Note: the PDK is modified. The flow below ran on ASAP7 with modified .lib files, in which the cells' delays, pin capacitances and power were randomly rescaled. The results are therefore not those of the original ASAP7. The other PDK files (.lef, .gds, wire RC) are unchanged.

[config.mk]
export PLATFORM = asap7
export DESIGN_NAME = cmd_frame_initiator
export DESIGN_NICKNAME = d
export VERILOG_FILES = /design/src/rtl/cmd_frame_initiator_pkg.sv /design/src/rtl/cmd_frame_initiator_rsp_timer.sv /design/src/rtl/cmd_frame_initiator.sv
export SDC_FILE = /design/constraint.sdc
export NUM_CORES = 1
export LEC_CHECK = 0
export ABC_AREA = 1
export BUFFER_PORTS_ARGS = -buffer_cell BUFx4_ASAP7_75t_R
export CAP_MARGIN = 10
export CORE_ASPECT_RATIO = 0.9
export CORE_MARGIN = 1
export CORE_UTILIZATION = 45
export CORNER = WC
export CTS_CLUSTER_SIZE = 30
export DETAILED_ROUTE_END_ITERATION = 8
export PLACE_DENSITY_LB_ADDON = 0.15
export SYNTH_ARGS = -nofsm -noshare
export SYNTH_HDL_FRONTEND = slang
export SYNTH_SLANG_ARGS = --single-unit
export WC_NLDM_LIB_FILES = /design/modified/asap7sc7p5t_AO_RVT_SS_nldm_211120.lib /design/modified/asap7sc7p5t_INVBUF_RVT_SS_nldm_220122.lib /design/modified/asap7sc7p5t_OA_RVT_SS_nldm_211120.lib /design/modified/asap7sc7p5t_SIMPLE_RVT_SS_nldm_211120.lib /design/modified/asap7sc7p5t_SEQ_RVT_SS_nldm_220123.lib
[constraint.sdc]
# times in ps, capacitances in fF
create_clock -name CLK -period 360 [get_ports CLK]
set_input_delay 108 -clock CLK [delete_from_list [all_inputs] [get_ports CLK]]
set_output_delay 108 -clock CLK [all_outputs]
set_load 0.5 [all_outputs]
[src/rtl/cmd_frame_initiator_pkg.sv]
// Command-protocol definitions shared by the host-side initiator and the system controller decoder.
// Holds the frame header bytes, request encodings, frame lengths and FSM state encoding.
package cmd_frame_initiator_pkg;

    localparam logic [7:0] CMD_WR      = 8'hAA;
    localparam logic [7:0] CMD_RD      = 8'hBB;
    localparam logic [7:0] CMD_ALU_OP  = 8'hCC;
    localparam logic [7:0] CMD_ALU_NOP = 8'hDD;

    typedef enum logic [1:0] {
        REQ_WR      = 2'd0,
        REQ_RD      = 2'd1,
        REQ_ALU_OP  = 2'd2,
        REQ_ALU_NOP = 2'd3
    } req_cmd_e;

    localparam int unsigned FRAME_LEN_WR      = 3;
    localparam int unsigned FRAME_LEN_RD      = 2;
    localparam int unsigned FRAME_LEN_ALU_OP  = 4;
    localparam int unsigned FRAME_LEN_ALU_NOP = 2;
    localparam int unsigned FRAME_MAX_LEN     = 4;
    localparam int unsigned FRAME_IDX_W       = 2;

    typedef enum logic [1:0] {
        IDLE     = 2'd0,
        SEND     = 2'd1,
        WAIT_RSP = 2'd2
    } state_e;

    function automatic logic [7:0] cmd_byte(input req_cmd_e cmd);
        logic [7:0] b;
        case (cmd)
            REQ_WR:      b = CMD_WR;
            REQ_RD:      b = CMD_RD;
            REQ_ALU_OP:  b = CMD_ALU_OP;
            REQ_ALU_NOP: b = CMD_ALU_NOP;
            default:     b = CMD_WR;
        endcase
        return b;
    endfunction

    function automatic logic [FRAME_IDX_W-1:0] frame_last_idx(input req_cmd_e cmd);
        logic [FRAME_IDX_W-1:0] idx;
        case (cmd)
            REQ_WR:      idx = FRAME_IDX_W'(FRAME_LEN_WR - 1);
            REQ_RD:      idx = FRAME_IDX_W'(FRAME_LEN_RD - 1);
            REQ_ALU_OP:  idx = FRAME_IDX_W'(FRAME_LEN_ALU_OP - 1);
            REQ_ALU_NOP: idx = FRAME_IDX_W'(FRAME_LEN_ALU_NOP - 1);
            default:     idx = '0;
        endcase
        return idx;
    endfunction

endpackage

[src/rtl/cmd_frame_initiator_rsp_timer.sv]
// Response-wait timer: synchronous clear, count enable, terminal flag at Timeout_cycles-1.
module rsp_timer
    import cmd_frame_initiator_pkg::*;
#(
    parameter int unsigned Timeout_cycles = 1024
) (
    input  logic CLK,
    input  logic RST,
    input  logic i_clear,
    input  logic i_enable,
    output logic o_terminal
);

    localparam int unsigned CountWidth = $clog2(Timeout_cycles);
    localparam logic [CountWidth-1:0] TermCount = CountWidth'(Timeout_cycles - 1);

    logic [CountWidth-1:0] r_count;

    assign o_terminal = (r_count == TermCount);

    // Saturates at the terminal value so a missed clear can never wrap into a false early timeout.
    always_ff @(posedge CLK or negedge RST) begin
        if (!RST) begin
            r_count <= '0;
        end else if (i_clear) begin
            r_count <= '0;
        end else if (i_enable && !o_terminal) begin
            r_count <= r_count + CountWidth'(1);
        end
    end

endmodule

[src/rtl/cmd_frame_initiator.sv]
// Host-side initiator: serialises one request into a command frame toward UART TX,
// then returns the single response byte from UART RX, or a timeout.
module cmd_frame_initiator
    import cmd_frame_initiator_pkg::*;
#(
    parameter int unsigned Data_width     = 8,
    parameter int unsigned Address_width  = 4,
    parameter int unsigned Timeout_cycles = 1024
) (
    input  logic                     CLK,
    input  logic                     RST,
    input  logic                     req_valid,
    output logic                     req_ready,
    input  logic [1:0]               req_cmd,
    input  logic [Address_width-1:0] req_addr,
    input  logic [Data_width-1:0]    req_data,
    input  logic [Data_width-1:0]    req_op_a,
    input  logic [Data_width-1:0]    req_op_b,
    input  logic [3:0]               req_fun,
    output logic [Data_width-1:0]    tx_data,
    output logic                     tx_valid,
    input  logic                     tx_ready,
    input  logic [Data_width-1:0]    rx_data,
    input  logic                     rx_valid,
    output logic                     rsp_valid,
    output logic [Data_width-1:0]    rsp_data,
    output logic                     rsp_timeout,
    output logic                     busy
);

    typedef logic [FRAME_MAX_LEN-1:0][Data_width-1:0] frame_t;

    state_e                 r_state;
    frame_t                 r_frame;
    frame_t                 w_frame;
    logic [FRAME_IDX_W-1:0] r_idx;
    logic [FRAME_IDX_W-1:0] r_last_idx;
    logic [FRAME_IDX_W-1:0] w_next_idx;
    logic [FRAME_IDX_W-1:0] w_last_idx;
    req_cmd_e               w_cmd;
    logic [Data_width-1:0]  w_cmd_byte;
    logic [Data_width-1:0]  w_addr_byte;
    logic [Data_width-1:0]  w_fun_byte;
    logic                   w_accept;
    logic                   w_timer_clear;
    logic                   w_timer_enable;
    logic                   w_timer_terminal;

    assign w_cmd       = req_cmd_e'(req_cmd);
    assign w_accept    = req_valid && req_ready;
    assign w_next_idx  = r_idx + FRAME_IDX_W'(1);
    assign w_last_idx  = frame_last_idx(w_cmd);
    assign w_cmd_byte  = Data_width'(cmd_byte(w_cmd));
    assign w_addr_byte = Data_width'(req_addr);
    assign w_fun_byte  = Data_width'(req_fun);

    // Whole frame is built from the request fields and captured in one cycle at acceptance.
    always_comb begin
        w_frame    = '0;
        w_frame[0] = w_cmd_byte;
        case (w_cmd)
            REQ_WR: begin
                w_frame[1] = w_addr_byte;
                w_frame[2] = req_data;
            end
            REQ_RD: begin
                w_frame[1] = w_addr_byte;
            end
            REQ_ALU_OP: begin
                w_frame[1] = req_op_a;
                w_frame[2] = req_op_b;
                w_frame[3] = w_fun_byte;
            end
            REQ_ALU_NOP: begin
                w_frame[1] = w_fun_byte;
            end
            default: ;
        endcase
    end

    // Timer is held clear outside WAIT_RSP, so it reads 0 on the first wait cycle.
    assign w_timer_enable = (r_state == WAIT_RSP);
    assign w_timer_clear  = !w_timer_enable;

    rsp_timer #(
        .Timeout_cycles(Timeout_cycles)
    ) u_rsp_timer (
        .CLK       (CLK),
        .RST       (RST),
        .i_clear   (w_timer_clear),
        .i_enable  (w_timer_enable),
        .o_terminal(w_timer_terminal)
    );

    always_ff @(posedge CLK or negedge RST) begin
        if (!RST) begin
            r_state     <= IDLE;
            r_frame     <= '0;
            r_idx       <= '0;
            r_last_idx  <= '0;
            req_ready   <= 1'b1;
            tx_valid    <= 1'b0;
            tx_data     <= '0;
            rsp_valid   <= 1'b0;
            rsp_data    <= '0;
            rsp_timeout <= 1'b0;
            busy        <= 1'b0;
        end else begin
            rsp_valid   <= 1'b0;
            rsp_timeout <= 1'b0;
            case (r_state)
                IDLE: begin
                    if (w_accept) begin
                        r_frame    <= w_frame;
                        r_last_idx <= w_last_idx;
                        r_idx      <= '0;
                        tx_data    <= w_frame[0];
                        tx_valid   <= 1'b1;
                        req_ready  <= 1'b0;
                        busy       <= 1'b1;
                        r_state    <= SEND;
                    end
                end
                SEND: begin
                    if (tx_ready) begin
                        if (r_idx == r_last_idx) begin
                            tx_valid <= 1'b0;
                            r_state  <= WAIT_RSP;
                        end else begin
                            r_idx   <= w_next_idx;
                            tx_data <= r_frame[w_next_idx];
                        end
                    end
                end
                WAIT_RSP: begin
                    // A response arriving on the terminal cycle takes priority over the timeout.
                    if (rx_valid) begin
                        rsp_valid   <= 1'b1;
                        rsp_data    <= rx_data;
                        rsp_timeout <= 1'b0;
                        req_ready   <= 1'b1;
                        busy        <= 1'b0;
                        r_state     <= IDLE;
                    end else if (w_timer_terminal) begin
                        rsp_valid   <= 1'b1;
                        rsp_data    <= '0;
                        rsp_timeout <= 1'b1;
                        req_ready   <= 1'b1;
                        busy        <= 1'b0;
                        r_state     <= IDLE;
                    end
                end
                default: begin
                    r_state     <= IDLE;
                    r_frame     <= '0;
                    r_idx       <= '0;
                    r_last_idx  <= '0;
                    req_ready   <= 1'b1;
                    tx_valid    <= 1'b0;
                    tx_data     <= '0;
                    rsp_data    <= '0;
                    busy        <= 1'b0;
                end
            endcase
        end
    end

endmodule

[asap7_excerpts/config.mk]
# Some lines of asap7/config.mk
# A value set with ?= is a default, which the design's own settings replace.
export DONT_USE_CELLS          = *x1p*_ASAP7* *xp*_ASAP7*
export DONT_USE_CELLS          += SDF* ICG*
export IO_PLACER_H             ?= M4
export IO_PLACER_V             ?= M5
export MIN_ROUTING_LAYER       ?= M2
export MIN_CLK_ROUTING_LAYER   ?= M4
export MAX_ROUTING_LAYER       ?= M7
[asap7_excerpts/tech.lef]
# Some lines of asap7/lef/asap7_tech_1x_201209.lef
LAYER M2
  TYPE ROUTING ;
  DIRECTION HORIZONTAL ;
  WIDTH 0.018 ;
  PITCH 0.045 0.036 ;
END M2
LAYER M3
  TYPE ROUTING ;
  DIRECTION VERTICAL ;
  PITCH 0.036 ;
  WIDTH 0.018 ;
END M3
LAYER M4
  TYPE ROUTING ;
  DIRECTION HORIZONTAL ;
  PITCH 0.048 ;
  WIDTH 0.024 ;
END M4
LAYER M5
  TYPE ROUTING ;
  DIRECTION VERTICAL ;
  PITCH 0.048 ;
  WIDTH 0.024 ;
END M5
LAYER M6
  TYPE ROUTING ;
  DIRECTION HORIZONTAL ;
  PITCH 0.064 ;
  WIDTH 0.032 ;
END M6
LAYER M7
  TYPE ROUTING ;
  DIRECTION VERTICAL ;
  PITCH 0.064 ;
  WIDTH 0.032 ;
  TYPE ROUTING ;
  DIRECTION VERTICAL ;
END M7
# Some lines of asap7/lef/asap7sc7p5t_28_R_1x_220121a.lef
SITE asap7sc7p5t
  CLASS CORE ;
  SIZE 0.054 BY 0.270 ;
END asap7sc7p5t
[asap7_excerpts/setRC.tcl]
# Some lines of asap7/setRC.tcl
# kohm/um and fF/um, for estimates until the routed wires are extracted.
set_layer_rc -layer M2 -resistance 4.62311E-02 -capacitance 1.84542E-01
set_layer_rc -layer M3 -resistance 3.63251E-02 -capacitance 1.53955E-01
set_layer_rc -layer M4 -resistance 2.03083E-02 -capacitance 1.89434E-01
set_layer_rc -layer M5 -resistance 1.93005E-02 -capacitance 1.71593E-01
set_layer_rc -layer M6 -resistance 1.18619E-02 -capacitance 1.76146E-01
set_layer_rc -layer M7 -resistance 1.25311E-02 -capacitance 1.47030E-01
set_wire_rc -signal -resistance 3.23151E-02 -capacitance 1.73323E-01
set_wire_rc -clock -resistance 5.13971E-02 -capacitance 1.44549E-01
[asap7_excerpts/modified/cells.lib]
/* Modified .lib (not the original ASAP7 values) */
/* Excerpt of the modified library that the flow read. It holds, for a selection of cell families,
   the type with the most total area after synthesis of run 1. It also covers part of the worst
   setup path after synthesis of run 1. Delay tables are given for some arcs of that path, cut to
   the rows and columns near its slews and loads. Of an arc's conditions, only those that set its
   delay on the path are kept. Further tables are examples, with their first few index points only.
   Units and nominal conditions, the same in each file, are given once. Other cells, attributes and
   tables are omitted. */
/* /design/modified/asap7sc7p5t_AO_RVT_SS_nldm_211120.lib (modified) */
library (asap7sc7p5t_AO_RVT_SS_nldm_211120) {
  delay_model : table_lookup;
  capacitive_load_unit (1,ff);
  leakage_power_unit : "1pW";
  time_unit : "1ps";
  voltage_unit : "1V";
  input_threshold_pct_fall : 50;
  input_threshold_pct_rise : 50;
  nom_voltage : 0.63;
  output_threshold_pct_fall : 50;
  output_threshold_pct_rise : 50;
  slew_lower_threshold_pct_fall : 10;
  slew_lower_threshold_pct_rise : 10;
  slew_upper_threshold_pct_fall : 90;
  slew_upper_threshold_pct_rise : 90;
  lu_table_template (delay_template_7x7_x1) {
    variable_1 : input_net_transition;
    variable_2 : total_output_net_capacitance;
  }
  power_lut_template (power_template_7x7_x1) {
    variable_1 : input_transition_time;
    variable_2 : total_output_net_capacitance;
  }
  cell (AO22x1_ASAP7_75t_R) {
    area : 0.13122;
    pin (Y) {
      direction : output;
      function : "(A1 * A2) + (B1 * B2)";
      timing () {
        related_pin : "B1";
        timing_sense : positive_unate;
        timing_type : combinational;
        when : "(!A1 * A2 * B2)";
        cell_fall (delay_template_7x7_x1) {
          index_1 ("10, 20, 40, 80");
          index_2 ("0.72, 1.44");
          values ( \
            "27.0241, 30.5614", \
            "29.0209, 32.572", \
            "33.4977, 37.0671", \
            "41.003, 44.6611" \
          );
        }
      }
    }
    pin (A1) {
      direction : input;
      capacitance : 0.305725;
    }
    pin (A2) {
      direction : input;
      capacitance : 0.334998;
    }
    pin (B1) {
      direction : input;
      capacitance : 0.325433;
    }
    pin (B2) {
      direction : input;
      capacitance : 0.347935;
    }
  }
  cell (AO22x2_ASAP7_75t_R) {
    area : 0.1458;
    pin (Y) {
      direction : output;
      function : "(A1 * A2) + (B1 * B2)";
      timing () {
        related_pin : "A1";
        timing_sense : positive_unate;
        timing_type : combinational;
        when : "(A2 * !B1 * B2)";
        cell_fall (delay_template_7x7_x1) {
          index_1 ("5, 10, 20");
          index_2 ("1.44, 2.88");
          values ( \
            "27.8706, 31.6483", \
            "28.9151, 32.6874", \
            "30.7198, 34.5209" \
          );
        }
      }
    }
    pin (A1) {
      direction : input;
      capacitance : 0.414334;
    }
    pin (A2) {
      direction : input;
      capacitance : 0.454773;
    }
    pin (B1) {
      direction : input;
      capacitance : 0.443799;
    }
    pin (B2) {
      direction : input;
      capacitance : 0.47829;
    }
  }
  cell (AOI21x1_ASAP7_75t_R) {
    area : 0.11664;
    leakage_power () {
      value : 2586.54;
    }
    pin (Y) {
      direction : output;
      function : "(!A1 * !B) + (!A2 * !B)";
      internal_power () {
        related_pin : "B";
        when : "(!A1 * !A2)";
        rise_power (power_template_7x7_x1) {
          index_1 ("5, 10, 20");
          index_2 ("0.36, 0.72");
          values ( \
            "0.280913, 0.284353", \
            "0.276072, 0.277896", \
            "0.270484, 0.27228" \
          );
        }
      }
    }
    pin (A1) {
      direction : input;
      capacitance : 0.905916;
    }
    pin (A2) {
      direction : input;
      capacitance : 0.77911;
    }
    pin (B) {
      direction : input;
      capacitance : 0.938388;
    }
  }
}
/* /design/modified/asap7sc7p5t_INVBUF_RVT_SS_nldm_220122.lib (modified) */
library (asap7sc7p5t_INVBUF_RVT_SS_nldm_211120) {
  lu_table_template (delay_template_7x7_x1) {
    variable_1 : input_net_transition;
    variable_2 : total_output_net_capacitance;
  }
  power_lut_template (power_template_7x7_x1) {
    variable_1 : input_transition_time;
    variable_2 : total_output_net_capacitance;
  }
  cell (BUFx12f_ASAP7_75t_R) {
    area : 0.26244;
    leakage_power () {
      value : 11881.2;
    }
    pin (Y) {
      direction : output;
      function : "A";
    }
    pin (A) {
      direction : input;
      capacitance : 2.04524;
    }
  }
  cell (BUFx2_ASAP7_75t_R) {
    area : 0.0729;
    pin (Y) {
      direction : output;
      function : "A";
      timing () {
        related_pin : "A";
        timing_sense : positive_unate;
        timing_type : combinational;
        cell_fall (delay_template_7x7_x1) {
          index_1 ("10, 20, 40, 80");
          index_2 ("2.88, 5.76");
          values ( \
            "35.3334, 43.5606", \
            "39.1113, 47.3275", \
            "46.4313, 54.6149", \
            "58.293, 66.7915" \
          );
        }
      }
    }
    pin (A) {
      direction : input;
      capacitance : 0.47611;
    }
  }
  cell (BUFx3_ASAP7_75t_R) {
    area : 0.08748;
    pin (Y) {
      direction : output;
      function : "A";
      timing () {
        related_pin : "A";
        timing_sense : positive_unate;
        timing_type : combinational;
        cell_fall (delay_template_7x7_x1) {
          index_1 ("5, 10");
          index_2 ("1.44, 2.88, 5.76, 11.52");
          values ( \
            "25.8121, 29.3156, 35.2057, 45.5743", \
            "27.4893, 31.0112, 36.8772, 47.2692" \
          );
        }
      }
    }
    pin (A) {
      direction : input;
      capacitance : 0.552445;
    }
  }
  cell (INVx1_ASAP7_75t_R) {
    area : 0.04374;
    leakage_power () {
      value : 869.804;
    }
    pin (Y) {
      direction : output;
      function : "!A";
      internal_power () {
        related_pin : "A";
        rise_power (power_template_7x7_x1) {
          index_1 ("5, 10, 20");
          index_2 ("0.72, 1.44");
          values ( \
            "0.170664, 0.173298", \
            "0.165785, 0.16954", \
            "0.160195, 0.162791" \
          );
        }
      }
    }
    pin (A) {
      direction : input;
      capacitance : 0.532465;
    }
  }
  cell (INVx2_ASAP7_75t_R) {
    area : 0.05832;
    pin (Y) {
      direction : output;
      function : "!A";
      timing () {
        related_pin : "A";
        timing_sense : negative_unate;
        timing_type : combinational;
        cell_rise (delay_template_7x7_x1) {
          index_1 ("20, 40");
          index_2 ("2.88, 5.76");
          values ( \
            "19.3887, 28.6687", \
            "26.0429, 36.1645" \
          );
        }
      }
    }
    pin (A) {
      direction : input;
      capacitance : 1.02061;
    }
  }
}
/* /design/modified/asap7sc7p5t_OA_RVT_SS_nldm_211120.lib (modified) */
library (asap7sc7p5t_OA_RVT_SS_nldm_211120) {
  lu_table_template (delay_template_7x7_x1) {
    variable_1 : input_net_transition;
    variable_2 : total_output_net_capacitance;
  }
  cell (OAI21x1_ASAP7_75t_R) {
    area : 0.11664;
    leakage_power () {
      value : 1775.57;
    }
    pin (Y) {
      direction : output;
      function : "(!A1 * !A2) + (!B)";
      timing () {
        related_pin : "A1";
        timing_sense : negative_unate;
        timing_type : combinational;
        cell_rise (delay_template_7x7_x1) {
          index_1 ("5, 10");
          index_2 ("0.72, 1.44");
          values ( \
            "14.2054, 18.601", \
            "15.5315, 19.9063" \
          );
        }
      }
    }
    pin (A1) {
      direction : input;
      capacitance : 1.13106;
    }
    pin (A2) {
      direction : input;
      capacitance : 0.961804;
    }
    pin (B) {
      direction : input;
      capacitance : 1.28432;
    }
  }
}
/* /design/modified/asap7sc7p5t_SIMPLE_RVT_SS_nldm_211120.lib (modified) */
library (asap7sc7p5t_SIMPLE_RVT_SS_nldm_211120) {
  lu_table_template (delay_template_7x7_x1) {
    variable_1 : input_net_transition;
    variable_2 : total_output_net_capacitance;
  }
  cell (AND3x1_ASAP7_75t_R) {
    area : 0.08748;
    leakage_power () {
      value : 1341.94;
    }
    pin (Y) {
      direction : output;
      function : "(A * B * C)";
      timing () {
        related_pin : "A";
        timing_sense : positive_unate;
        timing_type : combinational;
        cell_rise (delay_template_7x7_x1) {
          index_1 ("5, 10, 20");
          index_2 ("0.72, 1.44, 2.88");
          values ( \
            "19.7414, 23.3327, 29.563", \
            "20.4866, 24.0567, 30.3048", \
            "22.1947, 25.7753, 32.019" \
          );
        }
      }
    }
    pin (A) {
      direction : input;
      capacitance : 0.614508;
    }
    pin (B) {
      direction : input;
      capacitance : 0.572469;
    }
    pin (C) {
      direction : input;
      capacitance : 0.571584;
    }
  }
  cell (NAND2x1_ASAP7_75t_R) {
    area : 0.08748;
    leakage_power () {
      value : 1070.89;
    }
    pin (Y) {
      direction : output;
      function : "(!A) + (!B)";
      timing () {
        related_pin : "A";
        timing_sense : negative_unate;
        timing_type : combinational;
        cell_rise (delay_template_7x7_x1) {
          index_1 ("5, 10, 20");
          index_2 ("0.72, 1.44");
          values ( \
            "9.81253, 12.9239", \
            "10.8904, 14.0285", \
            "13.2094, 16.3285" \
          );
        }
      }
    }
    pin (A) {
      direction : input;
      capacitance : 0.841658;
    }
    pin (B) {
      direction : input;
      capacitance : 0.841244;
    }
  }
  cell (NOR2x1_ASAP7_75t_R) {
    area : 0.08748;
    leakage_power () {
      value : 1650.09;
    }
    pin (Y) {
      direction : output;
      function : "(!A * !B)";
      timing () {
        related_pin : "B";
        timing_sense : negative_unate;
        timing_type : combinational;
        cell_fall (delay_template_7x7_x1) {
          index_1 ("20, 40, 80");
          index_2 ("1.44, 2.88, 5.76");
          values ( \
            "13.6895, 18.7499, 28.7625", \
            "18.3192, 24.0901, 34.1126", \
            "25.0067, 32.9261, 45.0144" \
          );
        }
      }
    }
    pin (A) {
      direction : input;
      capacitance : 0.940205;
    }
    pin (B) {
      direction : input;
      capacitance : 0.955654;
    }
  }
  cell (OR3x1_ASAP7_75t_R) {
    area : 0.08748;
    leakage_power () {
      value : 877.27;
    }
    pin (Y) {
      direction : output;
      function : "(A) + (B) + (C)";
      timing () {
        related_pin : "A";
        timing_sense : positive_unate;
        timing_type : combinational;
        cell_rise (delay_template_7x7_x1) {
          index_1 ("5, 10, 20");
          index_2 ("0.72, 1.44, 2.88");
          values ( \
            "10.973, 13.7528, 19.0796", \
            "11.9677, 14.7612, 20.1131", \
            "13.9515, 16.7302, 22.0213" \
          );
        }
      }
    }
    pin (A) {
      direction : input;
      capacitance : 0.417376;
    }
    pin (B) {
      direction : input;
      capacitance : 0.388286;
    }
    pin (C) {
      direction : input;
      capacitance : 0.388682;
    }
  }
  cell (TIEHIx1_ASAP7_75t_R) {
    area : 0.04374;
    leakage_power () {
      value : 1.39936;
    }
    pin (H) {
      direction : output;
      function : "1";
    }
  }
  cell (XOR2x2_ASAP7_75t_R) {
    area : 0.16038;
    leakage_power () {
      value : 4246.07;
    }
    pin (Y) {
      direction : output;
      function : "(A * !B) + (!A * B)";
      timing () {
        related_pin : "A";
        timing_sense : positive_unate;
        timing_type : combinational;
        when : "!B";
        cell_rise (delay_template_7x7_x1) {
          index_1 ("5, 10");
          index_2 ("1.44, 2.88, 5.76");
          values ( \
            "18.79, 22.2631, 28.2471", \
            "19.6186, 23.0842, 29.064" \
          );
        }
      }
    }
    pin (A) {
      direction : input;
      capacitance : 0.931981;
    }
    pin (B) {
      direction : input;
      capacitance : 0.991272;
    }
  }
}
/* /design/modified/asap7sc7p5t_SEQ_RVT_SS_nldm_220123.lib (modified) */
library (asap7sc7p5t_SEQ_RVT_SS_nldm_220123) {
  lu_table_template (delay_template_7x7) {
    variable_1 : input_net_transition;
    variable_2 : total_output_net_capacitance;
  }
  power_lut_template (passive_power_template_7x1) {
    variable_1 : input_transition_time;
  }
  cell (DFFASRHQNx1_ASAP7_75t_R) {
    area : 0.37908;
    leakage_power () {
      value : 3323.64;
    }
    pin (QN) {
      direction : output;
      function : "IQN";
      timing () {
        related_pin : "CLK";
        timing_sense : non_unate;
        timing_type : rising_edge;
        cell_rise (delay_template_7x7) {
          index_1 ("5, 10");
          index_2 ("0.72, 1.44, 2.88");
          values ( \
            "50.5254, 55.9731, 65.0063", \
            "51.7596, 57.2171, 66.2477" \
          );
        }
      }
    }
    pin (CLK) {
      direction : input;
      capacitance : 0.399263;
      internal_power () {
        when : "(!D * !RESETN * !SETN * !QN)";
        rise_power (passive_power_template_7x1) {
          index_1 ("5, 10, 20");
          values ( \
            "0.239863, 0.238086, 0.235273" \
          );
        }
      }
    }
    pin (D) {
      direction : input;
      capacitance : 0.485586;
    }
    pin (RESETN) {
      direction : input;
      capacitance : 0.647703;
    }
    pin (SETN) {
      direction : input;
      capacitance : 0.944297;
    }
    ff (IQN,IQNN) {
      clear : "!SETN";
      clocked_on : "CLK";
      next_state : "!D";
      preset : "!RESETN";
    }
  }
}
# results with the modified .lib
# == Cells and area after synthesis of run 1, for the excerpt's cell types ==
# synth_cells_by_type
cell_type,count,area_um2
DFFASRHQNx1,61,23.124
AOI21x1,29,3.383
INVx1,61,2.668
NAND2x1,25,2.187
NOR2x1,20,1.750
AO22x2,10,1.458
AO22x1,11,1.443
AND3x1,16,1.400
OR3x1,15,1.312
OAI21x1,10,1.166
XOR2x2,5,0.802
BUFx12f,2,0.525
BUFx2,7,0.510
BUFx3,3,0.262
INVx2,4,0.233
TIEHIx1,1,0.044
types not in the excerpt (17),66,8.092
total,346,50.359

# == Cell delays on the worst setup path before layout of run 1 ==
# OpenSTA, ideal clock, no wires.
# synth_path_start
path_type,in2reg
port_arrival_ps,108.0
# synth_arcs
cell_type,pins,edges,input_transition_ps,fanout,load_fF,cell_delay_ps,out_arrival_ps
BUFx3,A -> Y,fall -> fall,0.0,7,4.98,31.9,139.9
INVx2,A -> Y,fall -> rise,24.9,7,5.38,29.3,169.2
NOR2x1,B -> Y,rise -> fall,42.5,4,2.08,21.4,190.6
BUFx2,A -> Y,fall -> fall,25.9,10,4.68,46.4,237.0
AO22x1,B1 -> Y,fall -> fall,31.7,1,0.41,30.1,267.1
AO22x2,A1 -> Y,fall -> fall,10.4,1,0.48,26.5,293.6
# synth_path_end
arrival_time_ps,293.6
t_required_ps,352.7
setup_slack_ps,59.2

# results with the modified .lib
==> results of run 1 <==
[per-stage QoR]
stage | hold slack [ps] | cells | utilization (%) | total power, mW | setup slack (ps)
after CTS | 47.8 | 553 | 58.1 | 0.846 | 31.8
after global routing | 44.4 | 553 | 58.1 | 0.875 | 23.4
after floorplan | 52.0 | 406 | - | 0.635 | 59.2
final | 44.2 | 553 | 58.1 | 0.842 | 35.3
after detailed placement | 55.2 | 537 | 56.4 | 0.709 | 49.9
after global placement | 53.3 | 537 | 56.4 | 0.705 | 51.8
[cell families (layout without fill, tap and decap cells)]
| family | Yosys count | count (layout) |
|---|---|---|
| AND/OR/NAND/NOR | 99 | 99 |
| AO/OA/AOI/OAI | 97 | 97 |
| buffers and inverters | 81 | 156 |
| flip-flops | 61 | 61 |
| XOR/XNOR | 7 | 7 |
| other | 1 | 61 |
[critical path: stages (launching register included)]
cell and delay [ps]:
DFFASRHQNx1 71, INVx2 18, BUFx4 36
[synth_stat cells (all sizes together)]
master,instances,area [um^2]
AOI22,4,0.583
DFFASRHQN,61,23.1
AO31,2,0.467
TIEHI,1,0.0437
AOI221,4,0.816
AO21,15,1.33
INV,67,3.09
OA21,5,0.510
OR3,15,1.31
AO22,21,2.90
AND3,16,1.40
BUF,14,1.59
OAI22,7,1.02
NAND3,1,0.160
XOR2,5,0.802
XNOR2,2,0.321
OR2,3,0.262
AND2,11,0.962
OAI21,10,1.17
NAND2,30,2.92
AOI21,29,3.38
NOR2,22,2.04
NOR3,1,0.160
[routing by layer]
| metal | vias up | share of wire, % | global-route usage, % |
|---|---|---|---|
| M1 | 1330 | - | - |
| M3 | 193 | 46 | 14.4 |
| M5 | 0 | 4.0 | 2.82 |
| M2 | 1954 | 41 | 18.8 |
| M6 | 0 | 0 | 0 |
| M4 | 44 | 9.3 | 2.38 |
| M7 | - | 0 | 0 |
[path summary, 6_finish.rpt]
| path | slack (ps) | end | start | cells after the start |
|---|---|---|---|---|
| setup / recovery | 35 | req_ready | req_ready$_DFFE_PN1P_ | 2 |
| min in group CLK | 54 | u_rsp_timer.r_count[7]$_DFFE_PN0P_ | u_rsp_timer.r_count[7]$_DFFE_PN0P_ | 1 |
| hold reg to reg | 54 | u_rsp_timer.r_count[7]$_DFFE_PN0P_ | u_rsp_timer.r_count[7]$_DFFE_PN0P_ | 1 |
| setup reg to reg | 46 | tx_data[7]$_DFFE_PN0P_ | r_state[0]$_DFFE_PN0P_ | 8 |
| hold / removal | 44 | r_frame[18]$_DFFE_PN0P_ | RST | 1 |
| max in group asynchronous | 214 | r_frame[16]$_DFFE_PN0P_ | RST | 2 |
[registers in the layout, summed over array words and instances (netlist names), 2 cells and up]
register             flops
r_idx                    2
rsp_data                 8
tx_data                  8
r_frame                 24
u_rsp_timer.r_count     10
r_last_idx               2
r_state                  2
[layout make-up]
| class | count | area, um^2 |
|---|---|---|
| Sequential cell | 61 | 23.1 |
| Fill cell | 615 | 45.4 |
| Multi-Input combinational cell | 203 | 22.5 |
| Inverter | 67 | 3.09 |
| Timing Repair Buffer | 73 | 7.54 |
| Clock inverter | 4 | 0.365 |
| Tie cell | 61 | 2.67 |
| Tap cell | 72 | 2.10 |
| Clock buffer | 12 | 1.37 |
[power breakdown]
| group | switching, mW | internal (mW) |
|---|---|---|
| registers | 0.0376 | 0.229 |
| logic | 0.196 | 0.238 |
| clock network | 0.0560 | 0.0840 |
==> flow_summary.ini, run 1 <==
[drt]
vias = 3521
drt_iter0_drc = 93
wl_per_cell_um = 1.75
totalWireLength_um = 966
dr.pass1.iters = 3
m2_length_um = 392
m4_wirelength_um = 90
ant_nets = 0
drc = 0
vias_per_cell = 6.37
m3_wirelength_um = 443

[sta]
fin_tns_setup_ps = 0
skew_ps = 6.36
slew_headroom_pct = 51.0
fin_crit_ps = 325
tightestPinTransition_ps = 157
slew_viol_final = 0
period_share_pct = 90.2
final_hold_viol_count = 0
clock.fmax_mhz = 3080
rsz0062_at_grt = no
setup_viol = 0

[synth]
synth_cells = 346
netlist-cell-type-count = 33
synth_xor_area_share_pct = 2.23
synthSimpleGateAreaFrac_pct = 18.3
ys_seq_area_share_pct = 45.9
yosys_register_bits = 61
avgSynthCellArea_um2 = 0.146
yosysWarningCount = 1
synth_compound_area_share_pct = 24.2
synth_comb_area_leader = compound AO/OA/AOI/OAI gates
synth_area_um2 = 50.4
synthAdderAreaFrac_pct = 0

[setup_path]
worstSetupEndpointType = output pin
arrival_ps = 217
path_class = register to output pin
crit_path_max_fanout = 2
cp-start-kind = register
critical_path_required_ps = 252

[final_layout]
area_delta_synth_final_pct = 24.6
diodes = 0
fin_nets = 523
postLayoutCellArea_um2 = 62.8
layout_commonest_cell = BUFx4
final_cell_mix = BUFx4, INVx1, DFFASRHQNx1, TIEHIx1, AOI21x1
drive_gt1_share_pct = 29.3

[pwr]
vdd.ir_drop.worst_mv = 6.22
power.density_nw_per_um2 = 13400
p_leak_nw = 655

[clocking]
cts-root-buf = BUFx4
clk_latency_ps = 92
cts_tree = built
cts_setup_buffers = 0
path_clk_slew_ps = 34
hold_buffers = 0
cts_buffers = 9
h-tree-depth = 3
clockBufferDepth = 2
cts.sinks = 61
cts_resized = 0

[status]
status = completed

[min_path]
hold_path_class = input port to async pin

[job]
drv_cap = 0

[die]
row_count = 36
dieWidth_um = 13.2
ios = 68
die_area_um2 = 158
dieHeight_um = 12.0
coreArea_um2 = 108
initial_core_util_pct = 46.6

[grt]
grt_pass1_vias = 3268
track_usage_pct = 7.78
grt_max_degree = 29
overflow = 0
grt_first_pass_wirelength_mm = 1.59

[placement]
postPlaceCellArea_um2 = 61.0
io_buffers = 67
hpwl_um = 767
gp_congestion = 0.552
No activity file was read; power rests on OpenSTA's default activity.
==> run 2, diff against run 1 <==
==> constraint.sdc (replaced) <==
# times in ps, capacitances in fF
create_clock -name CLK -period 310 [get_ports CLK]
set_input_delay 93 -clock CLK [delete_from_list [all_inputs] [get_ports CLK]]
set_output_delay 93 -clock CLK [all_outputs]
set_load 0.5 [all_outputs]
# results with the modified .lib
==> run 2 against run 1 <==
Against the previous run:
- flip-flop and latch count unchanged
- largest cell class unchanged
- clock skew up 1.2 ps
- highest routed layer is now M6
- critical path type unchanged
- critical path depth unchanged
- combinational power up 27%
==> flow_summary.ini, run 2 (synthesized netlist as in run 1, its figures left out) <==
[status]
status = completed

[placement]
postPlaceCellArea_um2 = 61.4
gp_congestion = 0.554
io_buffers = 67
place_ws_ps = 17.9
hpwl_um = 775

[final_layout]
fin_util_pct = 59.9
largest_reg_flops = 24
postLayoutCellArea_um2 = 64.8
diodes = 0
fill_cells = 592
top_regs = r_frame: 24 flops, u_rsp_timer.r_count: 10 flops
fin_nets = 539
area_delta_synth_final_pct = 28.6
largest_register = r_frame
final_cell_mix = BUFx4, DFFASRHQNx1, TIEHIx1
layout_commonest_cell = BUFx4
drive_gt1_share_pct = 33.6

[sta]
clock.fmax_mhz = 3330
setup_viol = 0
final_hold_viol_count = 0
tightestPinTransition_ps = 152
fin_crit_ps = 300
slew_viol_final = 0
slew_headroom_pct = 52.4
period_share_pct = 96.8
fin_tns_setup_ps = 0
worst_slack_ps = 9.87
timing.hold.ws_ps = 28.6
skew_ps = 7.52

[setup_path]
critPathTopFamily = flip-flops
reg2reg_depth = 7
cp.depth = 2
cp-start-kind = register
regToRegEndpoint = tx_valid$_DFFE_PN0P_
path_class = register to output pin
crit_path_max_fanout = 2
worstPathCellList = INVx2 -> BUFx4f
critPathSlowestCell = DFFASRHQNx1
max_stage_delay_ps = 69
reg2reg_slack_ps = 14
r2r-start = r_state[0]$_DFFE_PN0P_
critical_path_required_ps = 217
arrival_ps = 207
worstSetupEndpointType = output pin
path_buf_inv = 2

[drt]
vias = 3454
totalWireLength_um = 963
drt_iter0_drc = 61
wl_per_cell_um = 1.69
dr.pass1.iters = 4
vias_per_cell = 6.07
drc = 0
ant_nets = 0

[grt]
grt_first_pass_wirelength_mm = 1.62
track_usage_pct = 7.89
grt_max_degree = 27
grt_use_m3_pct = 14.1
global_route.usage.m4_pct = 2.33
m2_usage_pct = 19.2
grt_pass1_vias = 3394
overflow = 0
grt.busiest_layer = M2

[clocking]
h-tree-depth = 3
cts.sinks = 61
cts_tree = built
cts_buffers = 9
cts-root-buf = BUFx4
path_clk_slew_ps = 32
clk_latency_ps = 93
clockBufferDepth = 2

[die]
row_count = 36
die_area_um2 = 158
coreArea_um2 = 108
dieHeight_um = 12.0
ios = 68
initial_core_util_pct = 46.6
dieWidth_um = 13.2

[job]
drv_cap = 0

[min_path]
hold_path_class = input port to async pin

[pwr]
power.density_nw_per_um2 = 16200
vdd.ir_drop.worst_mv = 8.08
p_leak_nw = 700
==> run 2: changes by cell type in the layout (fill, tap and decap cells not counted), sizes merged <==
cell | before | now
BUF | 85 | 104
INV | 71 | 68
==> run 2: where the power goes <==
group          switching, mW  internal (mW)
Clock                 0.0606          0.126
Sequential            0.0417          0.266
Combinational          0.240          0.311
Total                  0.343          0.703
==> run 2: worst reg2reg max path: cells and delay by family (launching register included) <==
family	cells	stage delay, ps
buf+inv	3	92
simple gates	2	40
flops	1	91
compound gates	2	55
==> run 2: through the flow <==
stage / instances / total power [mW]
final: 569 / 1.05
after global routing: 569 / 1.09
after CTS: 564 / 1.03
after detailed placement: 541 / 0.831
after global placement: 541 / 0.827
after floorplan: 406 / 0.738
==> run 2: cell type report <==
type                            count  area (um^2)  share of cell area, %
Multi-Input combinational cell    203         22.5                   34.8
Sequential cell                    61         23.1                   35.7
Clock buffer                       15         1.88                   2.90
Clock inverter                      1       0.0875                  0.135
Tap cell                           72         2.10                   3.24
Timing Repair Buffer               89         9.17                   14.2
Inverter                           67         3.24                   5.00
Tie cell                           61         2.67                   4.12
==> run 2: metal layers <==
layer / share of wire [%] / wire, um / vias up
M3: 45 / 434 / 161
M6: 0.10 / 1 / 0
M7: 0 / 0 / -
M4: 8.3 / 80 / 43
M2: 42 / 402 / 1886
M1: - / - / 1362
M5: 4.6 / 44 / 2
==> run 2: worst max-delay path by stage <==
stage	start	end	slack, ps
finish	req_ready$_DFFE_PN1P_	req_ready	10
global route	req_ready$_DFFE_PN1P_	req_ready	-1
CTS	rsp_data[6]$_DFFE_PN0P_	rsp_data[6]	0.02
detailed placement	req_cmd[1]	r_frame[25]$_DFFE_PN0P_	18
global placement	r_state[0]$_DFFE_PN0P_	tx_valid$_DFFE_PN0P_	20
floorplan	req_cmd[1]	r_frame[16]$_DFFE_PN0P_	24
==> run 2: repair_timing <==
action                     CTS  global route
setup endpoints to repair    8            19
resized for setup            2            20
setup buffers                7             5
hold buffers                 0             0
==> run 3, diff against run 2 <==
--- a/config.mk
+++ b/config.mk
@@ -5,7 +5,6 @@
 export SDC_FILE = /design/constraint.sdc
 export NUM_CORES = 1
 export LEC_CHECK = 0
-export ABC_AREA = 1
 export BUFFER_PORTS_ARGS = -buffer_cell BUFx4_ASAP7_75t_R
 export CAP_MARGIN = 10
 export CORE_ASPECT_RATIO = 0.9
# results with the modified .lib
==> run 3 against run 2 <==
Against the previous run:
- clock skew decreased by 1.5 ps
- die area decreased by 1.5%
- register-to-register slack got worse by 2 ps
- final area decreased by 5.0%
- sequential power increased by 1%
- maximum frequency about the same
- cell count decreased by 5.1%
- sequential share of layout area increased by 1.9 points
- highest routed layer is now M5
- wire length increased by 1.7%
==> flow_summary.ini, run 3 <==
[sta]
final_hold_viol_count = 0
skew_ps = 6.06
fin_crit_ps = 300
slew_headroom_pct = 66.1
setup_viol = 0
fin_tns_setup_ps = 0
slew_viol_final = 0
period_share_pct = 96.8
tightestPinTransition_ps = 109
clock.fmax_mhz = 3330

[final_layout]
area_delta_synth_final_pct = 24.5
seqCellArea_um2 = 23.1
fin_util_pct = 57.5
fin_nets = 510
fill_cells = 590
diodes = 0
largest_reg_flops = 24
layout_commonest_cell = BUFx4
final_cell_mix = BUFx4, DFFASRHQNx1, TIEHIx1
top_regs = r_frame: 24 flops, u_rsp_timer.r_count: 10 flops
largest_register = r_frame
postLayoutCellArea_um2 = 61.6
drive_gt1_share_pct = 38.5
multi_input_area_um2 = 20.4

[drt]
vias = 3553
totalWireLength_um = 979
vias_per_cell = 6.58
dr.pass1.iters = 4
drt_iter0_drc = 148
wl_per_cell_um = 1.81
m2_length_um = 399
m3_wirelength_um = 429
m4_wirelength_um = 103
drc = 0
ant_nets = 0

[die]
dieHeight_um = 11.9
die_area_um2 = 156
row_count = 36
initial_core_util_pct = 46.2
coreArea_um2 = 107
ios = 68
dieWidth_um = 13.0

[synth]
synth_area_um2 = 49.4
ys_async_sr_fraction_pct = 100
yosys-top-cells-count = DFFASRHQNx1, INVx1, AO21x1, OA211x2, NAND2x1
netlist-cell-type-count = 34
synth_compound_area_share_pct = 26.8
ys_seq_area_share_pct = 46.8
yosysWarningCount = 1
synthSimpleGateAreaFrac_pct = 12.7
synth_xor_area_share_pct = 1.62
synth.top_cell.area_share_pct = 46.8
synth_cells = 335
ys_top_cells_by_area = DFFASRHQNx1, INVx1, OA211x2, AO21x1, BUFx6f
yosysTopAreaCell = DFFASRHQNx1
synth_comb_area_leader = compound AO/OA/AOI/OAI gates
yosys_register_bits = 61
synth_flop_cell = DFFASRHQNx1
yosysMostFrequentCell = DFFASRHQNx1
avgSynthCellArea_um2 = 0.148
synthAdderAreaFrac_pct = 0

[placement]
gp_congestion = 0.567
io_buffers = 67
postPlaceCellArea_um2 = 59.5
hpwl_um = 762

[clocking]
cts_tree = built
cts-root-buf = BUFx4
cts_buffers = 9
path_clk_slew_ps = 32
clockBufferDepth = 2
clk_latency_ps = 92
cts.sinks = 61
h-tree-depth = 3

[setup_path]
arrival_ps = 207
path_class = register to output pin
crit_path_max_fanout = 2
reg2reg_slack_ps = 12
r2r-start = r_state[1]$_DFFE_PN0P_
critical_path_required_ps = 217
critPathSlowestCell = DFFASRHQNx1
cp-start-kind = register
worstSetupStartpoint = req_ready$_DFFE_PN1P_
max_stage_delay_ps = 73
worstSetupEndpointType = output pin
worstPathCellList = INVx3 -> BUFx6f

[job]
drv_cap = 0

[pwr]
vdd.ir_drop.worst_mv = 10.3
p_leak_nw = 642
power.density_nw_per_um2 = 16100

[grt]
grt_pass1_vias = 3382
grt_first_pass_wirelength_mm = 1.62
track_usage_pct = 8.27
grt_max_degree = 28
overflow = 0

[status]
status = completed

[min_path]
hold_path_class = input port to async pin
[run 3: cell types whose count changed after synthesis, moves of 6 or more]
cell     before  now
AND3x1       16    9
OA211x2       0   20
AO32x1        0   13
AOI21x1      29    7
AO222x2       0    8
NAND2x1      25   18
BUFx6f        2   12
AO21x1       14   20
OAI22x1       7    1
BUFx2         7   14
AO22x2       10    0
NOR2x1       20    5
[run 3: critical path, delay by kind of cell (launching register included)]
kind / cells / cell delay [ps]
buffers and inverters: 2 / 44
flip-flops: 1 / 73
[run 3: cells by family (layout without fill, tap and decap cells)]
family	Yosys count	after routing
xor gates and xnor gates	5	5
DFF	61	61
AOI/OAI and AO/OA	107	107
other	1	61
and+or+nand+nor	70	70
buffers and inverters	91	164
[run 3: path summary, 6_finish.rpt]
check                           cells after the start                                  to
worst max-delay path                                2                           req_ready
min in group CLK                                    2             r_frame[12]$_DFFE_PN0P_
worst min-delay path                                1              r_frame[9]$_DFFE_PN0P_
worst min register to register                      1  u_rsp_timer.r_count[9]$_DFFE_PN0P_
worst max register to register                      4              tx_data[2]$_DFFE_PN0P_
max in group asynchronous                           2             r_frame[13]$_DFFE_PN0P_
[run 3: final cells by class]
cell class,count,area share [%]
flip-flops and latches,61,37.6
multi-input cells,182,33.1
repair buffers,88,14.6
inverters,60,4.45
tie cells,61,4.33
well taps,72,3.41
clock buffers,11,1.94
clock inverters,5,0.663
[run 3: timing repair]
action	CTS	global route
hold buffers	0	0
resized for setup	3	6
setup buffers	2	1
endpoints found under the setup margin	2	7
endpoints found under the hold margin	0	0
[run 3: power breakdown]
part | leakage [nW] | internal [mW] | total (mW) | switching, mW
registers | 103 | 0.276 | 0.312 | 0.0355
logic | 510 | 0.320 | 0.525 | 0.205
clock network | 28.9 | 0.0861 | 0.151 | 0.0652
total | 642 | 0.682 | 0.988 | 0.305
[run 3: layer usage]
metal,track usage [%],part of all wire (%),vias to the layer above
M7,0,0,-
M6,0,0,0
M5,2.80,4.8,0
M4,2.91,11,51
M3,15.0,44,215
M2,20.3,41,1939
M1,-,-,1348
[run 3: through the flow]
step	cells	setup WS, ps	power (mW)	hold slack, ps
after global placement	521	17.8	0.827	55.0
after CTS	539	1.38	0.987	30.3
after global routing	540	-1.13	1.03	29.4
after floorplan	395	19.2	0.769	53.4
final	540	9.80	0.988	30.8
after detailed placement	521	12.2	0.831	56.0
